[config.mk]
export PLATFORM = ihp-sg13g2
export DESIGN_NAME = perceptron_train_ctrl
export DESIGN_NICKNAME = d
export VERILOG_FILES = /design/src/rtl/perceptron_pkg.sv /design/src/rtl/perceptron_train_ctrl.sv
export SDC_FILE = /design/constraint.sdc
export NUM_CORES = 1
export LEC_CHECK = 0
export BUFFER_PORTS_ARGS = -buffer_cell sg13g2_buf_2
export CAP_MARGIN = 20
export CORE_ASPECT_RATIO = 2
export CORE_MARGIN = 25
export CORE_UTILIZATION = 39
export CTS_BUF_LIST = sg13g2_buf_4 sg13g2_buf_8 sg13g2_buf_16
export DETAILED_ROUTE_END_ITERATION = 10
export GPL_TIMING_DRIVEN = 0
export PLACE_DENSITY = 0.74
export SLEW_MARGIN = 20
export SYNTH_ARGS = -nofsm -noshare
export SYNTH_HDL_FRONTEND = slang
export SYNTH_SLANG_ARGS = --single-unit
[constraint.sdc]
create_clock -name clk -period 3.06 [get_ports clk]
set_input_delay 0.306 -clock clk [delete_from_list [all_inputs] [get_ports clk]]
set_output_delay 0.306 -clock clk [all_outputs]
set_load 0.1 [all_outputs]
[src/rtl/perceptron_pkg.sv]
// ============================================================
// perceptron_pkg: shared types and constants for perceptron training control
// Revision 1.0
// ============================================================
`default_nettype none

package perceptron_pkg;

  localparam int DEF_N_SAMPLES_MAX = 4;
  localparam int DEF_INP_DIM       = 2;
  localparam int DEF_EPOCH_W       = 4;

  typedef enum logic [2:0] {
    S_IDLE      = 3'd0,
    S_FETCH     = 3'd1,
    S_LATCH     = 3'd2,
    S_ISSUE     = 3'd3,
    S_WAIT_RSP  = 3'd4,
    S_UPDATE    = 3'd5,
    S_EPOCH_END = 3'd6,
    S_DONE      = 3'd7
  } state_t;

  localparam logic signed [1:0] DELTA_POS = 2'sb01;
  localparam logic signed [1:0] DELTA_NEG = 2'sb11;

  // A mismatch means act == !y, so the error sign follows the label alone.
  function automatic logic signed [1:0] miss_delta(input logic y);
    return y ? DELTA_POS : DELTA_NEG;
  endfunction

endpackage

`default_nettype wire

[src/rtl/perceptron_train_ctrl.sv]
// ============================================================
// perceptron_train_ctrl: sequences training epochs over the sample store
// Revision 1.0
// ============================================================
`default_nettype none

module perceptron_train_ctrl
  import perceptron_pkg::*;
#(
  parameter int N_SAMPLES_MAX = DEF_N_SAMPLES_MAX,
  parameter int INP_DIM       = DEF_INP_DIM,
  parameter int EPOCH_W       = DEF_EPOCH_W,
  localparam int AW = (N_SAMPLES_MAX > 1) ? $clog2(N_SAMPLES_MAX) : 1,
  localparam int XW = 8 * INP_DIM
) (
  input  logic               clk,
  input  logic               rst,
  input  logic               start,
  input  logic [AW:0]        n_samples,
  input  logic [EPOCH_W-1:0] max_epochs,
  output logic               smp_rd_en,
  output logic [AW-1:0]      smp_addr,
  input  logic [XW-1:0]      smp_x,
  input  logic               smp_y,
  output logic               mac_req_valid,
  input  logic               mac_req_ready,
  output logic [XW-1:0]      mac_x,
  input  logic               mac_rsp_valid,
  input  logic               mac_rsp_act,
  output logic               upd_valid,
  output logic [1:0]         upd_delta,
  output logic [XW-1:0]      upd_x,
  output logic               busy,
  output logic               done,
  output logic               converged,
  output logic [EPOCH_W-1:0] epoch_cnt,
  output logic [AW:0]        err_cnt
);

  state_t              state, state_nxt;
  logic [AW-1:0]       idx, last_idx;
  logic [EPOCH_W-1:0]  max_ep, epoch_r;
  logic [AW:0]         err_r;
  logic                conv_r;
  logic [XW-1:0]       x_lat;
  logic                y_lat;
  logic signed [1:0]   delta_r;

  logic [AW:0]         ns_eff;
  logic [EPOCH_W-1:0]  me_eff;
  logic                rsp_miss;
  logic                last_smp;
  logic [EPOCH_W:0]    epoch_inc;
  logic                ep_limit;

  always_comb begin
    if (n_samples == '0) begin
      ns_eff = (AW+1)'(1);
    end else if (n_samples > (AW+1)'(N_SAMPLES_MAX)) begin
      ns_eff = (AW+1)'(N_SAMPLES_MAX);
    end else begin
      ns_eff = n_samples;
    end
    me_eff = (max_epochs == '0) ? EPOCH_W'(1) : max_epochs;
  end

  assign rsp_miss  = mac_rsp_valid && (mac_rsp_act != y_lat);
  assign last_smp  = (idx == last_idx);
  // One bit wider so the limit compare cannot alias when epoch_r is all ones.
  assign epoch_inc = {1'b0, epoch_r} + (EPOCH_W+1)'(1);
  assign ep_limit  = (epoch_inc == {1'b0, max_ep});

  always_comb begin
    state_nxt     = state;
    smp_rd_en     = 1'b0;
    mac_req_valid = 1'b0;
    upd_valid     = 1'b0;
    case (state)
      S_IDLE, S_DONE: begin
        if (start) state_nxt = S_FETCH;
      end
      S_FETCH: begin
        smp_rd_en = 1'b1;
        state_nxt = S_LATCH;
      end
      S_LATCH: state_nxt = S_ISSUE;
      S_ISSUE: begin
        mac_req_valid = 1'b1;
        if (mac_req_ready) state_nxt = S_WAIT_RSP;
      end
      S_WAIT_RSP: begin
        if (mac_rsp_valid) begin
          if (rsp_miss)      state_nxt = S_UPDATE;
          else if (last_smp) state_nxt = S_EPOCH_END;
          else               state_nxt = S_FETCH;
        end
      end
      S_UPDATE: begin
        upd_valid = 1'b1;
        state_nxt = last_smp ? S_EPOCH_END : S_FETCH;
      end
      S_EPOCH_END: state_nxt = ((err_r == '0) || ep_limit) ? S_DONE : S_FETCH;
      default: state_nxt = S_IDLE;
    endcase
  end

  always_ff @(posedge clk) begin
    if (rst) begin
      state    <= S_IDLE;
      idx      <= '0;
      last_idx <= '0;
      max_ep   <= '0;
      epoch_r  <= '0;
      err_r    <= '0;
      conv_r   <= 1'b0;
      x_lat    <= '0;
      y_lat    <= 1'b0;
      delta_r  <= '0;
    end else begin
      state <= state_nxt;
      case (state)
        S_IDLE, S_DONE: begin
          if (start) begin
            idx      <= '0;
            last_idx <= AW'(ns_eff - (AW+1)'(1));
            max_ep   <= me_eff;
            epoch_r  <= '0;
            err_r    <= '0;
            conv_r   <= 1'b0;
          end
        end
        S_LATCH: begin
          x_lat <= smp_x;
          y_lat <= smp_y;
        end
        S_WAIT_RSP: begin
          if (mac_rsp_valid) begin
            if (rsp_miss) begin
              delta_r <= miss_delta(y_lat);
              if (err_r != '1) err_r <= err_r + (AW+1)'(1);
            end else if (!last_smp) begin
              idx <= idx + AW'(1);
            end
          end
        end
        S_UPDATE: begin
          if (!last_smp) idx <= idx + AW'(1);
        end
        S_EPOCH_END: begin
          if (epoch_r != '1) epoch_r <= epoch_r + EPOCH_W'(1);
          if (err_r == '0) begin
            conv_r <= 1'b1;
          end else if (!ep_limit) begin
            idx   <= '0;
            err_r <= '0;
          end
        end
        default: ;
      endcase
    end
  end

  assign smp_addr  = smp_rd_en     ? idx     : '0;
  assign mac_x     = mac_req_valid ? x_lat   : '0;
  assign upd_x     = upd_valid     ? x_lat   : '0;
  assign upd_delta = upd_valid     ? delta_r : 2'b00;
  assign busy      = (state != S_IDLE) && (state != S_DONE);
  assign done      = (state == S_DONE);
  assign converged = conv_r;
  assign epoch_cnt = epoch_r;
  assign err_cnt   = err_r;

endmodule

`default_nettype wire

[ihp-sg13g2_excerpts/config.mk]
# Excerpt of ihp-sg13g2/config.mk
# A value set with ?= is a default, which the design's own settings replace.
export DONT_USE_CELLS += \
sg13g2_lgcp_1 \
sg13g2_sighold \
sg13g2_slgcp_1 \
sg13g2_dfrbp_2
export IO_PLACER_V ?= Metal2
export IO_PLACER_H ?= Metal3
export CORE_MARGIN ?= 17.5
export PLACE_DENSITY ?= 0.65
export MIN_ROUTING_LAYER    ?= Metal2
export MAX_ROUTING_LAYER    ?= Metal5
[ihp-sg13g2_excerpts/tech.lef]
# Excerpt of ihp-sg13g2/lef/sg13g2_tech.lef
LAYER Metal1
  TYPE ROUTING ;
  DIRECTION HORIZONTAL ;
  PITCH 0.42 ;
  WIDTH 0.16 ;
END Metal1
LAYER Metal2
  TYPE ROUTING ;
  DIRECTION VERTICAL ;
  PITCH 0.48 ;
  WIDTH 0.20 ;
END Metal2
LAYER Metal3
  TYPE ROUTING ;
  DIRECTION HORIZONTAL ;
  PITCH 0.42 ;
  WIDTH 0.20 ;
END Metal3
LAYER Metal4
  TYPE ROUTING ;
  DIRECTION VERTICAL ;
  PITCH 0.48 ;
  WIDTH 0.20 ;
END Metal4
LAYER Metal5
  TYPE ROUTING ;
  DIRECTION HORIZONTAL ;
  PITCH 0.42 ;
  WIDTH 0.20 ;
END Metal5
# Excerpt of ihp-sg13g2/lef/sg13g2_stdcell.lef
SITE CoreSite
  CLASS CORE ;
  SIZE 0.48 BY 3.78 ;
END CoreSite
[ihp-sg13g2_excerpts/setRC.tcl]
# Excerpt of ihp-sg13g2/setRC.tcl
# kohm/um and pF/um, for estimates until the routed wires are extracted.
set_layer_rc -layer Metal2 -resistance 2.53519E-03 -capacitance 1.69121E-04
set_layer_rc -layer Metal3 -resistance 1.54329E-03 -capacitance 1.82832E-04
set_layer_rc -layer Metal4 -resistance 6.31424E-04 -capacitance 1.66454E-04
set_layer_rc -layer Metal5 -resistance 6.84051E-04 -capacitance 8.57431E-05
set_wire_rc -signal -resistance 2.07259E-03 -capacitance 1.73072E-04
set_wire_rc -clock -resistance 2.48603E-03 -capacitance 1.44812E-04
[ihp-sg13g2_excerpts/cells.lib]
/* An excerpt, not the whole library; the values are those that the flow read. It holds, for a
   selection of cell families, the type with the most total area after synthesis (run 1). Some cells
   of the worst setup path after layout (run 1) are included. Some of that path's arcs have their
   delay table, with only the index points near the path's slews and loads. The other tables are
   samples, cut to their first index points. Other cells, attributes and tables are omitted. */
/* ihp-sg13g2/lib/sg13g2_stdcell_typ_1p20V_25C.lib */
library (sg13g2_stdcell_typ_1p20V_25C) {
  delay_model : table_lookup;
  capacitive_load_unit (1,pf);
  leakage_power_unit : "1pW";
  time_unit : "1ns";
  voltage_unit : "1V";
  nom_temperature : 25;
  nom_voltage : 1.2;
  operating_conditions (sg13g2_stdcell_typ_1p20V_25C) {
    process : 1;
    temperature : 25;
    voltage : 1.2;
  }
  lu_table_template (TIMING_DELAY_7x7ds1) {
    variable_1 : input_net_transition;
    variable_2 : total_output_net_capacitance;
  }
  power_lut_template (passive_POWER_7x1ds1) {
    variable_1 : input_transition_time;
  }
  cell (sg13g2_a21oi_1) {
    area : 9.072;
    cell_leakage_power : 114.477;
    pin (Y) {
      direction : "output";
      function : "!((A1*A2)+B1)";
    }
    pin (A1) {
      direction : "input";
      capacitance : 0.00301392;
      rise_capacitance : 0.00298592;
      fall_capacitance : 0.00304192;
    }
    pin (A2) {
      direction : "input";
      capacitance : 0.00304949;
      rise_capacitance : 0.00309582;
      fall_capacitance : 0.00300316;
    }
    pin (B1) {
      direction : "input";
      capacitance : 0.00287829;
      rise_capacitance : 0.0029488;
      fall_capacitance : 0.00280779;
    }
  }
  cell (sg13g2_and2_1) {
    area : 9.072;
    cell_leakage_power : 137.61;
    pin (X) {
      direction : "output";
      function : "(A*B)";
    }
    pin (A) {
      direction : "input";
      capacitance : 0.00254256;
      rise_capacitance : 0.00254437;
      fall_capacitance : 0.00254074;
    }
    pin (B) {
      direction : "input";
      capacitance : 0.00253612;
      rise_capacitance : 0.0025895;
      fall_capacitance : 0.00248274;
    }
  }
  cell (sg13g2_buf_1) {
    area : 7.2576;
    pin (X) {
      direction : "output";
      function : "A";
      timing () {
        related_pin : "A";
        timing_sense : positive_unate;
        timing_type : combinational;
        cell_rise (TIMING_DELAY_7x7ds1) {
          index_1 ("0.0186, 0.0966, 0.174");
          index_2 ("0.001, 0.0234, 0.039, 0.0648");
          values ( \
            "0.0497009, 0.115315, 0.158891, 0.230819", \
            "0.0829743, 0.149228, 0.192875, 0.26469", \
            "0.103788, 0.170779, 0.214343, 0.286279" \
          );
        }
      }
    }
    pin (A) {
      direction : "input";
      capacitance : 0.00226339;
      rise_capacitance : 0.00229273;
      fall_capacitance : 0.00223405;
    }
  }
  cell (sg13g2_dfrbpq_1) {
    area : 48.9888;
    cell_leakage_power : 510.516;
    pin (Q) {
      direction : "output";
      function : "IQ";
      timing () {
        related_pin : "CLK";
        timing_sense : non_unate;
        timing_type : rising_edge;
        cell_rise (TIMING_DELAY_7x7ds1) {
          index_1 ("0.0186, 0.0966");
          index_2 ("0.001, 0.0234");
          values ( \
            "0.156312, 0.221556", \
            "0.193883, 0.259702" \
          );
        }
      }
    }
    pin (CLK) {
      direction : "input";
      capacitance : 0.00276968;
      rise_capacitance : 0.00296935;
      fall_capacitance : 0.00253673;
      internal_power () {
        rise_power (passive_POWER_7x1ds1) {
          index_1 ("0.0186, 0.0966, 0.174");
          values ( \
            "0.0110468, 0.0106605, 0.0106869" \
          );
        }
      }
    }
    pin (D) {
      direction : "input";
      capacitance : 0.00141962;
      rise_capacitance : 0.00140953;
      fall_capacitance : 0.00142972;
    }
    pin (RESET_B) {
      direction : "input";
      capacitance : 0.00508666;
      rise_capacitance : 0.00509659;
      fall_capacitance : 0.00507838;
    }
    ff (IQ,IQN) {
      clear : "RESET_B'";
      clocked_on : "CLK";
      next_state : "D";
    }
  }
  cell (sg13g2_nand2_1) {
    area : 7.2576;
    cell_leakage_power : 81.2456;
    pin (Y) {
      direction : "output";
      function : "!(A*B)";
      timing () {
        related_pin : "B";
        timing_sense : negative_unate;
        timing_type : combinational;
        cell_fall (TIMING_DELAY_7x7ds1) {
          index_1 ("0.0966, 0.174");
          index_2 ("0.001, 0.0234");
          values ( \
            "0.0596944, 0.16506", \
            "0.0739712, 0.196359" \
          );
        }
      }
    }
    pin (A) {
      direction : "input";
      capacitance : 0.00288593;
      rise_capacitance : 0.00292764;
      fall_capacitance : 0.00284422;
    }
    pin (B) {
      direction : "input";
      capacitance : 0.00297812;
      rise_capacitance : 0.00309603;
      fall_capacitance : 0.0028602;
    }
  }
  cell (sg13g2_nor2_2) {
    area : 10.8864;
    pin (Y) {
      direction : "output";
      function : "!(A+B)";
      timing () {
        related_pin : "B";
        timing_sense : negative_unate;
        timing_type : combinational;
        cell_rise (TIMING_DELAY_7x7ds1) {
          index_1 ("0.0186, 0.0966, 0.174");
          index_2 ("0.001, 0.0234, 0.039");
          values ( \
            "0.0310609, 0.0993172, 0.144975", \
            "0.0515849, 0.133242, 0.179925", \
            "0.062146, 0.161613, 0.212425" \
          );
        }
      }
    }
    pin (A) {
      direction : "input";
      capacitance : 0.00580332;
      rise_capacitance : 0.0057576;
      fall_capacitance : 0.00584904;
    }
    pin (B) {
      direction : "input";
      capacitance : 0.00560432;
      rise_capacitance : 0.00575112;
      fall_capacitance : 0.00545751;
    }
  }
}
## Word-level counts from Yosys, hierarchy flattened

Index checks and enable logic that the tools add are counted.

| cells by class | value |
|---|---|
| eq/ne operators | 23 |
| mux-type cells | 38 |
| add/subtract/negate cells | 5 |
| reduce and logical (&&, ||, !) cells | 19 |
| magnitude comparators | 1 |

Operators by type and width:

| kind | number |
|---|---|
| $mux W3 | 12 |
| $mux W16 | 2 |
| $mux W2 | 11 |
| $pmux W3 S7 | 1 |
| $ne A2 B2 Y1 const B | 10 |
| $eq A3 B3 Y1 const B | 4 |
| $mux W4 | 3 |
| $reduce_and A3 Y1 | 4 |
| $logic_not A3 Y1 | 3 |
| $pmux W3 S3 | 1 |
| $pmux W2 S4 | 1 |
| $pmux W4 S2 | 1 |
| $reduce_and A7 Y1 | 1 |
| $eq A3 B2 Y1 const B | 2 |
| $ne A3 B3 Y1 const B | 2 |
| $reduce_and A6 Y1 | 1 |
| $reduce_bool A3 Y1 | 2 |
| $add A4 B1 Y5 const B | 1 |
| $eq A5 B4 Y1 | 1 |
| $mux W1 | 5 |
| $add A4 B1 Y4 const B | 1 |
| $logic_not A4 Y1 | 1 |
| $ne A4 B4 Y1 const B | 1 |
| $reduce_bool A4 Y1 | 1 |
| 13 further kinds | 14 |

| storage, ports and cells | value |
|---|---|
| flip-flop bits (word level) | 38 |
| input bits | 30 |
| output and inout bits | 49 |

## Logic depth before layout (Yosys ltp)

Gate-level depths: netlist (run 1).

| depth | value |
|---|---|
| depth in word-level cells | 5 |
| gate-level depth with buffers | 7 |

## Least setup slack after synthesis (run 1)

No wires, ideal clock.

| path | value |
|---|---|
| path type | reg-to-output |
| start point | register state[2] |
| end point | output smp_addr[0] |
| cell stages (with the launch flop) | 5 |
| arrival | 1,897 ps |
| required time | 2,754 ps |
| setup slack | 857 ps |
| path through | dfrbpq_1 buf_4 buf_2 nor3_1 and2_1 |

| between the ends | value |
|---|---|
| word-level cells in the longest chain between the ends | 3 |

Ends and longest elaborated chain:

| item | RTL line | RTL |
|---|---|---|
| from (decl) | perceptron_train_ctrl.sv:40 | `state_t state, state_nxt;` |
| from (signal assigned) | perceptron_train_ctrl.sv:120 | `state <= state_nxt;` |
| $eq A3 B1 Y1 | perceptron_train_ctrl.sv:78 | `case (state)` |
| $mux W1 | perceptron_train_ctrl.sv:78 |  |
| via smp_rd_en | perceptron_train_ctrl.sv:21 | `output logic smp_rd_en,` |
| $mux W2 | perceptron_train_ctrl.sv:163 | `assign smp_addr = smp_rd_en ? idx : '0;` |
| to (decl) | perceptron_train_ctrl.sv:22 | `output logic [AW-1:0] smp_addr,` |

The timed path passes the listed nets, and every way through them passes these cells.

## Worst setup path in the final report (run 1)

| path | value |
|---|---|
| start point | register state[2] |
| end point | output upd_x[6] |

| between the ends | value |
|---|---|
| word-level cells in the longest chain between the ends | 3 |

Ends and longest elaborated chain:

| item | RTL line | RTL |
|---|---|---|
| $eq A3 B3 Y1 | perceptron_train_ctrl.sv:78 |  |
| $mux W1 | perceptron_train_ctrl.sv:78 |  |
| $mux W16 | perceptron_train_ctrl.sv:165 | `assign upd_x = upd_valid ? x_lat : '0;` |
| to (decl) | perceptron_train_ctrl.sv:32 | `output logic [XW-1:0] upd_x,` |

Every way passes these cells.

## Use of the excerpt's cells after synthesis (run 1)

Cells by type:

| cell | number | area (µm²) |
|---|---|---|
| dfrbpq_1 | 38 | 1,861.6 |
| and2_1 | 42 | 381.0 |
| nand2_1 | 49 | 355.6 |
| a21oi_1 | 38 | 344.7 |
| buf_1 | 8 | 58.1 |
| nor2_2 | 1 | 10.9 |
| other types (27) | 123 | 1,193.8 |
| all cells | 299 | 4,205.7 |

## Slew, load and delay along the final worst setup path (run 1)

With extracted wires. A load is pins plus wire; the timer also models wire resistance, so a delay can differ from the table's value at that load.

| launch | value |
|---|---|
| path type | reg-to-output |
| clock arrival at the launching flip-flop | 0.1720 ns |

Arc by arc:

| cell | pins | edges | wire delay to the input (ns) | input transition (ns) | load (pF) | arc delay (ns) |
|---|---|---|---|---|---|---|
| dfrbpq_1 | CLK -> Q | rise -> rise | 0.0000 | 0.0252 | 0.0089 | 0.1824 |
| buf_4 | A -> X | rise -> rise | 0.0001 | 0.0458 | 0.0113 | 0.0938 |
| buf_1 | A -> X | rise -> rise | 0.0001 | 0.0295 | 0.0327 | 0.1457 |
| buf_2 | A -> X | rise -> rise | 0.0002 | 0.1386 | 0.0122 | 0.1242 |
| buf_1 | A -> X | rise -> rise | 0.0001 | 0.0400 | 0.0372 | 0.1629 |
| nand2_1 | B -> Y | rise -> fall | 0.0006 | 0.1570 | 0.0104 | 0.1204 |
| nor2_2 | B -> Y | fall -> rise | 0.0001 | 0.0838 | 0.0157 | 0.1001 |
| buf_1 | A -> X | rise -> rise | 0.0001 | 0.0882 | 0.0466 | 0.2100 |
| buf_2 | A -> X | rise -> rise | 0.0003 | 0.1947 | 0.0162 | 0.1466 |
| buf_1 | A -> X | rise -> rise | 0.0002 | 0.0492 | 0.0419 | 0.1800 |
| and2_1 | B -> X | rise -> rise | 0.0004 | 0.1756 | 0.0078 | 0.1445 |
| buf_2 | A -> X | rise -> rise | 0.0001 | 0.0464 | 0.1056 | 0.2207 |

| at the end point | value |
|---|---|
| arrival | 2.0075 ns |
| required time | 2.7540 ns |
| setup slack | 0.7465 ns |

==> results of run 1 <==
-- power breakdown --
group	switching (mW)	internal, mW
logic	0.432	0.206
registers	0.0368	0.788
clock network	0.135	0.217
-- registers in the layout (all words and copies together), names as in the netlist --
register	count
max_ep	4
idx	2
converged	1
delta_r	2
last_idx	2
x_lat	16
y_lat	1
epoch_cnt	4
state	3
err_cnt	3
-- placed cells by master, fill, tap and decap left out, types with 3 or more instances in the layout --
cell | netlist | routed
nand3_1 | 7 | 7
or3_1 | 3 | 3
a21o_1 | 6 | 6
and2_1 | 42 | 42
nor2_1 | 26 | 26
a21oi_1 | 38 | 38
o21ai_1 | 7 | 7
nand2b_1 | 6 | 6
or2_1 | 3 | 3
xor2_1 | 3 | 3
tiehi | 1 | 38
nor3_1 | 10 | 10
and3_1 | 3 | 3
buf_1 | 8 | 25
a221oi_1 | 5 | 5
buf_2 | 4 | 81
nand2_1 | 49 | 49
buf_8 | 0 | 9
nor2b_1 | 7 | 7
nand4_1 | 4 | 4
dfrbpq_1 | 38 | 38
inv_1 | 11 | 13
-- layer usage --
layer   share of wire  wire, µm
Metal2           0.62      6933
Metal3           0.33      3644
Metal4          0.047       520
Metal5              0         0
-- metrics by stage --
stage / instances / util / cell area (µm²) / total power [mW]
after detailed placement: 430 / 0.5054 / 5296 / 1.467
after global placement: 413 / 0.4936 / 5173 / 1.425
after global routing: 441 / 0.5267 / 5519 / 1.914
final: 441 / 0.5267 / 5519 / 1.815
after floorplan: 336 / - / 4474 / 1.285
after CTS: 441 / 0.5267 / 5519 / 1.823
-- layout make-up --
cell class              count  area (µm²)
fillers                   657        4961
repair buffers             94       821.9
clock inverters             2       10.89
plain buffers              14       123.4
clock buffers               9       212.3
tie cells                  38       275.8
flip-flops and latches     38        1862
multi-input cells         235        2154
inverters                  11       59.88
-- worst max-delay path: stages (launching register included) --
cell      delay (ns)
dfrbpq_1        0.18
buf_4           0.09
buf_1           0.15
buf_2           0.12
buf_1           0.16
nand2_1         0.12
nor2_2          0.10
buf_1           0.21
buf_2           0.15
buf_1           0.18
and2_1          0.14
buf_2           0.22
-- kinds of logic (layout without fill, tap and decap cells) --
logic type,count (synthesis),count (layout),synth area share
simple gates,171,171,0.3529
compound gates,58,58,0.1376
flops,38,38,0.4426
other cells,1,38,0.001726
xor+xnor,5,5,0.01726
mux,1,1,0.004314
buf+inv,25,130,0.04357
-- final timing paths --
check | start | end | slack (ns)
min reg2reg | converged$_SDFFE_PP0P_ | converged$_SDFFE_PP0P_ | 0.29
max reg2reg | state[2]$_SDFFE_PP0P_ | epoch_cnt[2]$_SDFFE_PP0P_ | 1.44
min | converged$_SDFFE_PP0P_ | converged$_SDFFE_PP0P_ | 0.29
max | state[2]$_SDFFE_PP0P_ | upd_x[6] | 0.75
==> results_dict.tcl, run 1 <==
set metrics [dict create \
    io_buffer_count 77 \
    grt_util_metal3 0.07066 \
    start_kind "flip-flop" \
    nets 471 \
    clock_latency_ns 0.17 \
    yosys-top-cells-area "dfrbpq_1 (44%), and2_1 (9.1%), nand2_1 (8.5%)" \
    ys_ff_latch 38 \
    dieArea_um2 24300 \
    cts.sinks 38 \
    drc 0 \
    fin_setup_tns_ns 0 \
    synth_cell_types 33 \
    fin_hold_ws_ns 0.2898 \
    grt_start_max_net_pins 9 \
    outcome "finished clean" \
    synth_top_area_frac 0.4426 \
    wire_per_inst_um 25.17 \
    cts.repair.resized 0 \
    max_freq_mhz 432.2 \
    path_clk_slew_ns 0.03 \
    drt-vias-per-instance 5.512 \
    drtIter0Drc 173 \
    endpoint_kind "output pin" \
    synth_common_cells "nand2_1 (49), and2_1 (42), a21oi_1 (38), dfrbpq_1 (38), nor2_1 (26)" \
    pin_count 79 \
    cp_data_required_time_ns 2.75 \
    grt_pass1_wl_um 16880 \
    ys_warn_count 1 \
    rsz0062_at_grt "no" \
    drv_fanout 0 \
    final_layout_size_suffix_gt1_frac 0.2177 \
    hold_violations 0 \
    worstPathArrival_ns 2.01 \
    grt_use_metal2 0.2016 \
    finalCriticalPeriod_ns 2.314 \
    ys.flop_type "dfrbpq_1" \
    ctsHtreeMaxLevel 3 \
    antenna_found_initial 0 \
    yosys.area.top_type "dfrbpq_1" \
    max-slew-margin-rel 0.8383 \
    die_w_um 123.4 \
    dieHeight_um 196.9 \
    cts_tree "built" \
    p_per_area_nw_per_um2 328.8 \
    critPathKind "flip-flop to output pin" \
    setup_viol 0 \
    max_cap_viol_count 0 \
    hold_path_class "flip-flop to flip-flop" \
    hold_depth 2 \
    dp_hpwl_um 9402 \
    cts-buffers-inserted 9 \
    rows 38 \
    start_util 0.4013 \
    cp_max_fo 8 \
    gp_congestion 0.4969 \
    drt.antenna.violating_nets 0 \
    syn-cell-area_um2 4206 \
    ys_seq_area_frac 0.4426 \
    p_leak_nw 330.2 \
    avgSynthCellArea_um2 14.07 \
    n_antenna_cell 0 \
    top_usage_layer "Metal2" \
    setup_ws_ns 0.7465 \
    hold_buffers 0 \
    use_metal4 0.003221 \
    grt_pass1_vias 2312 \
    synthToLayoutAreaGrowth_pct 31.23 \
    period_share 0.7561 \
    place_ws_ns 0.9482 \
    drt-total-wl_um 11100 \
    cts_max_path_buffers 2 \
    dr.pass1.iters 4 \
    grt-ovfl-total 0 \
    tightestPinTransition_ns 0.4054 \
    maxSlewViolCount 0 \
    ir_worst_vdd_v 0.003528 \
    synth_cells 299 \
    synth_most_common_cell "nand2_1" \
    grt_usage 0.06466 \
    cts-root-buf "buf_8" \
    fin_skew_ns 0.003171 \
    taps 0 \
    cts_setup_buffers 0 \
    vias 2431 \
    reg2regPathDepth 9 \
    core_area_um2 10480 \
]
No activity file was read; power rests on OpenSTA's default activity.
==> run 2: changes to the inputs <==
--- a/config.mk
+++ b/config.mk
@@ -13,7 +13,7 @@
 export CTS_BUF_LIST = sg13g2_buf_4 sg13g2_buf_8 sg13g2_buf_16
 export DETAILED_ROUTE_END_ITERATION = 10
 export GPL_TIMING_DRIVEN = 0
-export PLACE_DENSITY = 0.74
+export PLACE_DENSITY = 0.77
 export SLEW_MARGIN = 20
 export SYNTH_ARGS = -nofsm -noshare
 export SYNTH_HDL_FRONTEND = slang
==> constraint.sdc (replaced) <==
create_clock -name clk -period 2.1 [get_ports clk]
set_input_delay 0.21 -clock clk [delete_from_list [all_inputs] [get_ports clk]]
set_output_delay 0.21 -clock clk [all_outputs]
set_load 0.1 [all_outputs]
==> run 2 against run 1 <==
  * Sequential share of layout area down 0.36 points
  * Wire length decreased by 2.5%
  * Utilization is 0.57 points higher
  * Global-route usage is 0.15 points lower
  * Via count shrank 0.33%
  * Critical path type unchanged
  * Largest cell class unchanged
  * Highest routed layer unchanged
==> results_dict.tcl, run 2 (synthesis gave the netlist of run 1 again) <==
set metrics [dict create \
    outcome "finished clean" \
    cp_data_required_time_ns 1.89 \
    gp_congestion 0.5165 \
    cts-root-buf "buf_8" \
    p_leak_nw 326.6 \
    postPlaceCellArea_um2 5303 \
    p_switching_mw 0.8798 \
    final_layout_size_suffix_gt1_frac 0.2290 \
    maxSlewViolCount 0 \
    hold_violations 0 \
    fillCellCount 651 \
    drt-total-wl_um 10820 \
    max-slew-margin-rel 0.8662 \
    rows 38 \
    io_buffer_count 77 \
    antenna_found_initial 0 \
    wire_per_inst_um 24.53 \
    vias 2423 \
    grt_start_max_net_pins 9 \
    cp_max_fo 8 \
    cts.sinks 38 \
    drv_fanout 0 \
    seqPwrFrac 0.452 \
    fin_skew_ns 0.002316 \
    worstSetupEndpoint "mac_x[7]" \
    nets 471 \
    path_clk_slew_ns 0.03 \
    drc 0 \
    setup.worst_path.start "state[2]$_SDFFE_PP0P_" \
    ir_worst_vdd_v 0.005108 \
    grt_pass1_wl_um 16570 \
    finalCriticalPeriod_ns 1.980 \
    clkPwrFrac 0.194 \
    start_kind "flip-flop" \
    period_share 0.9431 \
    max_freq_mhz 504.9 \
    grt_usage 0.06318 \
    largest_reg_flops 16 \
    taps 0 \
    critPathKind "flip-flop to output pin" \
    setup_viol 0 \
    pin_count 79 \
    fin_setup_tns_ns 0 \
    pwr-share-comb 0.354 \
    ctsHtreeMaxLevel 3 \
    worstPathArrival_ns 1.77 \
    wl_metal4_um 332 \
    layout_common_cells "buf_2 (76), nand2_1 (49), and2_1 (42)" \
    reg2reg_from "state[1]$_SDFFE_PP0P_" \
    switching_share 0.3318 \
    hold_path_class "input port to flip-flop" \
    dr.pass1.iters 4 \
    r2r_end "epoch_cnt[2]$_SDFFE_PP0P_" \
    reg2regPathDepth 8 \
    drtIter0Drc 189 \
    cts_tree "built" \
    dp_hpwl_um 9026 \
    regMostFlops "x_lat" \
    dieArea_um2 24300 \
    grt_pass1_vias 2389 \
    start_util 0.4013 \
    cts_max_path_buffers 2 \
    cts-buffers-inserted 9 \
    wl_metal3_um 3846 \
    grt-ovfl-total 0 \
    final_common_cell "buf_2" \
    drt.antenna.violating_nets 0 \
    core_area_um2 10480 \
    cts_setup_buffers 0 \
    endpoint_kind "output pin" \
    dieHeight_um 196.9 \
    tightestPinTransition_ns 0.3355 \
    r2r_setup_slack_ns 0.51 \
    drt-vias-per-instance 5.494 \
    synthToLayoutAreaGrowth_pct 32.66 \
    p_per_area_nw_per_um2 475.3 \
    max_cap_viol_count 0 \
    setup_ws_ns 0.1196 \
    place_ws_ns 0.1101 \
    rsz0062_at_grt "no" \
    clock_latency_ns 0.18 \
    wl_metal2_um 6639 \
    die_w_um 123.4 \
    fin_area_um2 5579 \
    n_antenna_cell 0 \
    internal-power_mw 1.772 \
]
-- run 2: cell count changes in the layout (fill, tap and decap cells not counted) --
cell    change
buf_4       +8
buf_2       -5
buf_1       -3
nor2_1      -1
nor3_1      -1
nor3_2      +1
nor2_2      +1
-- run 2: what timing repair did --
| action | 4_1_cts | 5_1_grt |
|---|---|---|
| endpoints found under the setup margin | 16 | 16 |
| gates resized for setup | 10 | 2 |
| hold endpoints to repair | 0 | 0 |
| hold buffers | 0 | 0 |
| pin swaps | 0 | 0 |
-- run 2: worst min path at each step --
stage	start	endpoint	slack (ns)	cells past startpoint
after floorplan	delta_r[0]$_SDFFE_PP0P_	delta_r[0]$_SDFFE_PP0P_	0.28	2
after global placement	converged$_SDFFE_PP0P_	converged$_SDFFE_PP0P_	0.28	2
after detailed placement	converged$_SDFFE_PP0P_	converged$_SDFFE_PP0P_	0.29	2
after CTS	smp_x[2]	x_lat[2]$_SDFFE_PP0P_	0.19	3
after global routing	smp_x[8]	x_lat[8]$_SDFFE_PP0P_	0.19	3
final	smp_x[10]	x_lat[10]$_SDFFE_PP0P_	0.20	3
-- run 2: area by class of cell --
cell class	instances	area, µm²	area share
tie cells	38	275.8	0.04943
clock buffers	9	212.3	0.03805
inverters	11	59.88	0.01073
clock inverters	2	10.89	0.001951
multi-input cells	235	2165	0.3880
flip-flops and latches	38	1862	0.3337
repair buffers	94	870.9	0.1561
plain buffers	14	123.4	0.02211
-- run 2: stage by stage --
stage / power [mW] / hold slack, ns / std cells / utilization
after floorplan: 1.876 / 0.2809 / 336 / -
after global placement: 2.076 / 0.2782 / 413 / 0.4943
after detailed placement: 2.132 / 0.2939 / 430 / 0.5061
after CTS: 2.654 / 0.1938 / 441 / 0.5320
after global routing: 2.793 / 0.1917 / 441 / 0.5324
final: 2.652 / 0.2040 / 441 / 0.5324
-- run 2: power by group through the flow --
stage,clock (mW),combinational (mW),sequential [mW]
3_5_place_dp,0,0.924,1.21
2_1_floorplan,0,0.662,1.21
4_1_cts,0.525,0.929,1.20
3_3_place_gp,0,0.869,1.21
6_report,0.514,0.939,1.20
5_1_grt,0.549,1.03,1.21
-- run 2: per-layer routing --
metal | vias to the layer above | GRT usage | share of wire
Metal4 | 0 | 0 | 0.031
Metal1 | 1277 | - | -
Metal3 | 64 | 0.07630 | 0.36
Metal2 | 1082 | 0.1906 | 0.61
Metal5 | - | 0 | 0
-- run 2: critical path: stages (launching register included) --
cell and delay, ns:
dfrbpq_1 0.18, buf_4 0.08, buf_1 0.13, buf_2 0.12, buf_2 0.12, nor2_2 0.17, buf_1 0.19, buf_1 0.24
and2_1 0.14, buf_2 0.22
==> run 3: changes to the inputs <==
--- a/config.mk
+++ b/config.mk
@@ -13,7 +13,7 @@
 export CTS_BUF_LIST = sg13g2_buf_4 sg13g2_buf_8 sg13g2_buf_16
 export DETAILED_ROUTE_END_ITERATION = 10
 export GPL_TIMING_DRIVEN = 0
-export PLACE_DENSITY = 0.77
+export PLACE_DENSITY = 0.69
 export SLEW_MARGIN = 20
 export SYNTH_ARGS = -nofsm -noshare
 export SYNTH_HDL_FRONTEND = slang
==> run 3 against run 2 <==
  * Global-route usage is 0.078 points lower
  * Cell count stayed put
  * Sequential share of layout area hardly changed
  * Clock skew hardly changed
  * Wire length is 0.28% lower
  * Combinational power hardly changed
  * Register-to-register slack hardly changed
  * Critical path type unchanged
  * Critical endpoint is now upd_x[8]
==> results_dict.tcl, run 3 (synthesis gave the netlist of run 1 again) <==
set metrics [dict create \
    drc 0 \
    p_leak_nw 326.4 \
    reg2regPathDepth 8 \
    p_switching_mw 0.8878 \
    gp_congestion 0.5426 \
    min_to "x_lat[1]$_SDFFE_PP0P_" \
    final_common_cell "buf_2" \
    final_layout_size_suffix_gt1_frac 0.2290 \
    setup.worst_path.start "state[2]$_SDFFE_PP0P_" \
    clkPwrFrac 0.195 \
    ir_worst_vdd_v 0.005753 \
    grt_usage 0.06240 \
    r2r_setup_slack_ns 0.52 \
    hold_violations 0 \
    start_util 0.4013 \
    cp_max_fo 8 \
    ctsHtreeMaxLevel 3 \
    dieArea_um2 24300 \
    dp_hpwl_um 8947 \
    regMostFlops "x_lat" \
    synthToLayoutAreaGrowth_pct 32.79 \
    start_kind "flip-flop" \
    hold_buffers 0 \
    p_per_area_nw_per_um2 476.5 \
    cts_setup_buffers 0 \
    seqPwrFrac 0.452 \
    cts_max_path_buffers 2 \
    drtIter0Drc 149 \
    die_w_um 123.4 \
    wire_per_inst_um 24.46 \
    grt-ovfl-total 0 \
    period_share 0.9269 \
    largest_reg_flops 16 \
    hold_depth 3 \
    max_cap_viol_count 0 \
    pwr-share-comb 0.353 \
    hold_path_class "input port to flip-flop" \
    drt-vias-per-instance 5.447 \
    drv_fanout 0 \
    endpoint_kind "output pin" \
    instances_no_fill 441 \
    finalCriticalPeriod_ns 1.946 \
    drt-total-wl_um 10790 \
    fin_skew_ns 0.002550 \
    setup_viol 0 \
    fin_setup_tns_ns 0 \
    r2r_end "epoch_cnt[2]$_SDFFE_PP0P_" \
    tightestPinTransition_ns 0.3419 \
    wl_metal3_um 4009 \
    internal-power_mw 1.773 \
    vias 2402 \
    dr.pass1.iters 4 \
    nets 471 \
    grt_start_max_net_pins 9 \
    taps 0 \
    grt_pass1_wl_um 16340 \
    postPlaceCellArea_um2 5303 \
    fin_hold_ws_ns 0.2053 \
    wl_metal4_um 181 \
    switching_share 0.3336 \
    worstHoldStart "smp_x[1]" \
    cts-root-buf "buf_8" \
    cts.repair.resized 11 \
    path_clk_slew_ns 0.03 \
    n_antenna_cell 0 \
    dieHeight_um 196.9 \
    outcome "finished clean" \
    critPathKind "flip-flop to output pin" \
    clock_latency_ns 0.17 \
    rows 38 \
    reg2reg_from "state[1]$_SDFFE_PP0P_" \
    cts-buffers-inserted 9 \
    max_freq_mhz 513.8 \
    cts.sinks 38 \
    fin_area_um2 5585 \
    layout_common_cells "buf_2 (75), nand2_1 (49), and2_1 (42)" \
    core_area_um2 10480 \
    pin_count 79 \
    wl_metal2_um 6597 \
    cp_data_required_time_ns 1.89 \
    drt.antenna.violating_nets 0 \
    maxSlewViolCount 0 \
    max-slew-margin-rel 0.8637 \
    rsz0062_at_grt "no" \
    worstPathArrival_ns 1.74 \
    io_buffer_count 77 \
    grt_pass1_vias 2296 \
    cts_tree "built" \
    antenna_found_initial 0 \
    dp.cells 430 \
]
## run 3: through the flow
| step | power, mW | util | setup slack (ns) |
|---|---|---|---|
| 3_3_place_gp | 2.084 | 0.4943 | 0.5063 |
| 3_5_place_dp | 2.135 | 0.5061 | 0.09304 |
| 2_1_floorplan | 1.876 | - | 0.4026 |
| 6_report | 2.661 | 0.5329 | 0.1535 |
| 4_1_cts | 2.663 | 0.5322 | 0.05804 |
| 5_1_grt | 2.796 | 0.5329 | 0.01675 |
## run 3: how the worst max path moves through the flow
stage               depth (start not counted)  slack [ns]                        end
floorplan                                   6        0.40  epoch_cnt[2]$_SDFFE_PP0P_
global placement                            6        0.51                  mac_x[11]
detailed placement                         11        0.09                   upd_x[8]
CTS                                        11        0.06                   upd_x[8]
global route                               11        0.02                   upd_x[3]
finish                                     11        0.15                   upd_x[8]
## run 3: layout make-up
| class | count | area [µm²] |
|---|---|---|
| buffer | 14 | 123.4 |
| clock buffer | 9 | 212.3 |
| clock inverter | 2 | 10.89 |
| fill | 646 | 4895 |
| inverter | 11 | 59.88 |
| multi-input combinational | 235 | 2165 |
| sequential | 38 | 1862 |
| tie | 38 | 275.8 |
| timing repair buffer | 94 | 876.4 |
## run 3: per-layer routing
| layer | global-route usage | vias up | share of wire |
|---|---|---|---|
| Metal3 | 0.08049 | 49 | 0.37 |
| Metal5 | 0 | - | 0 |
| Metal2 | 0.1815 | 1071 | 0.61 |
| Metal4 | 0 | 0 | 0.017 |
| Metal1 | - | 1282 | - |
## run 3: power groups by stage
| stage | logic [mW] | clock network (mW) | registers (mW) |
|---|---|---|---|
| 2_1_floorplan | 0.662 | 0 | 1.21 |
| 3_3_place_gp | 0.875 | 0 | 1.21 |
| 3_5_place_dp | 0.922 | 0 | 1.21 |
| 4_1_cts | 0.929 | 0.530 | 1.20 |
| 5_1_grt | 1.03 | 0.554 | 1.21 |
| 6_report | 0.939 | 0.518 | 1.20 |
## run 3: critical path: stages, from the launching register on
cell,delay [ns]
dfrbpq_1,0.18
buf_4,0.10
buf_1,0.14
buf_2,0.12
buf_2,0.13
nand2_1,0.10
nor2_2,0.12
buf_4,0.15
buf_2,0.11
buf_2,0.13
and2_1,0.11
buf_4,0.16
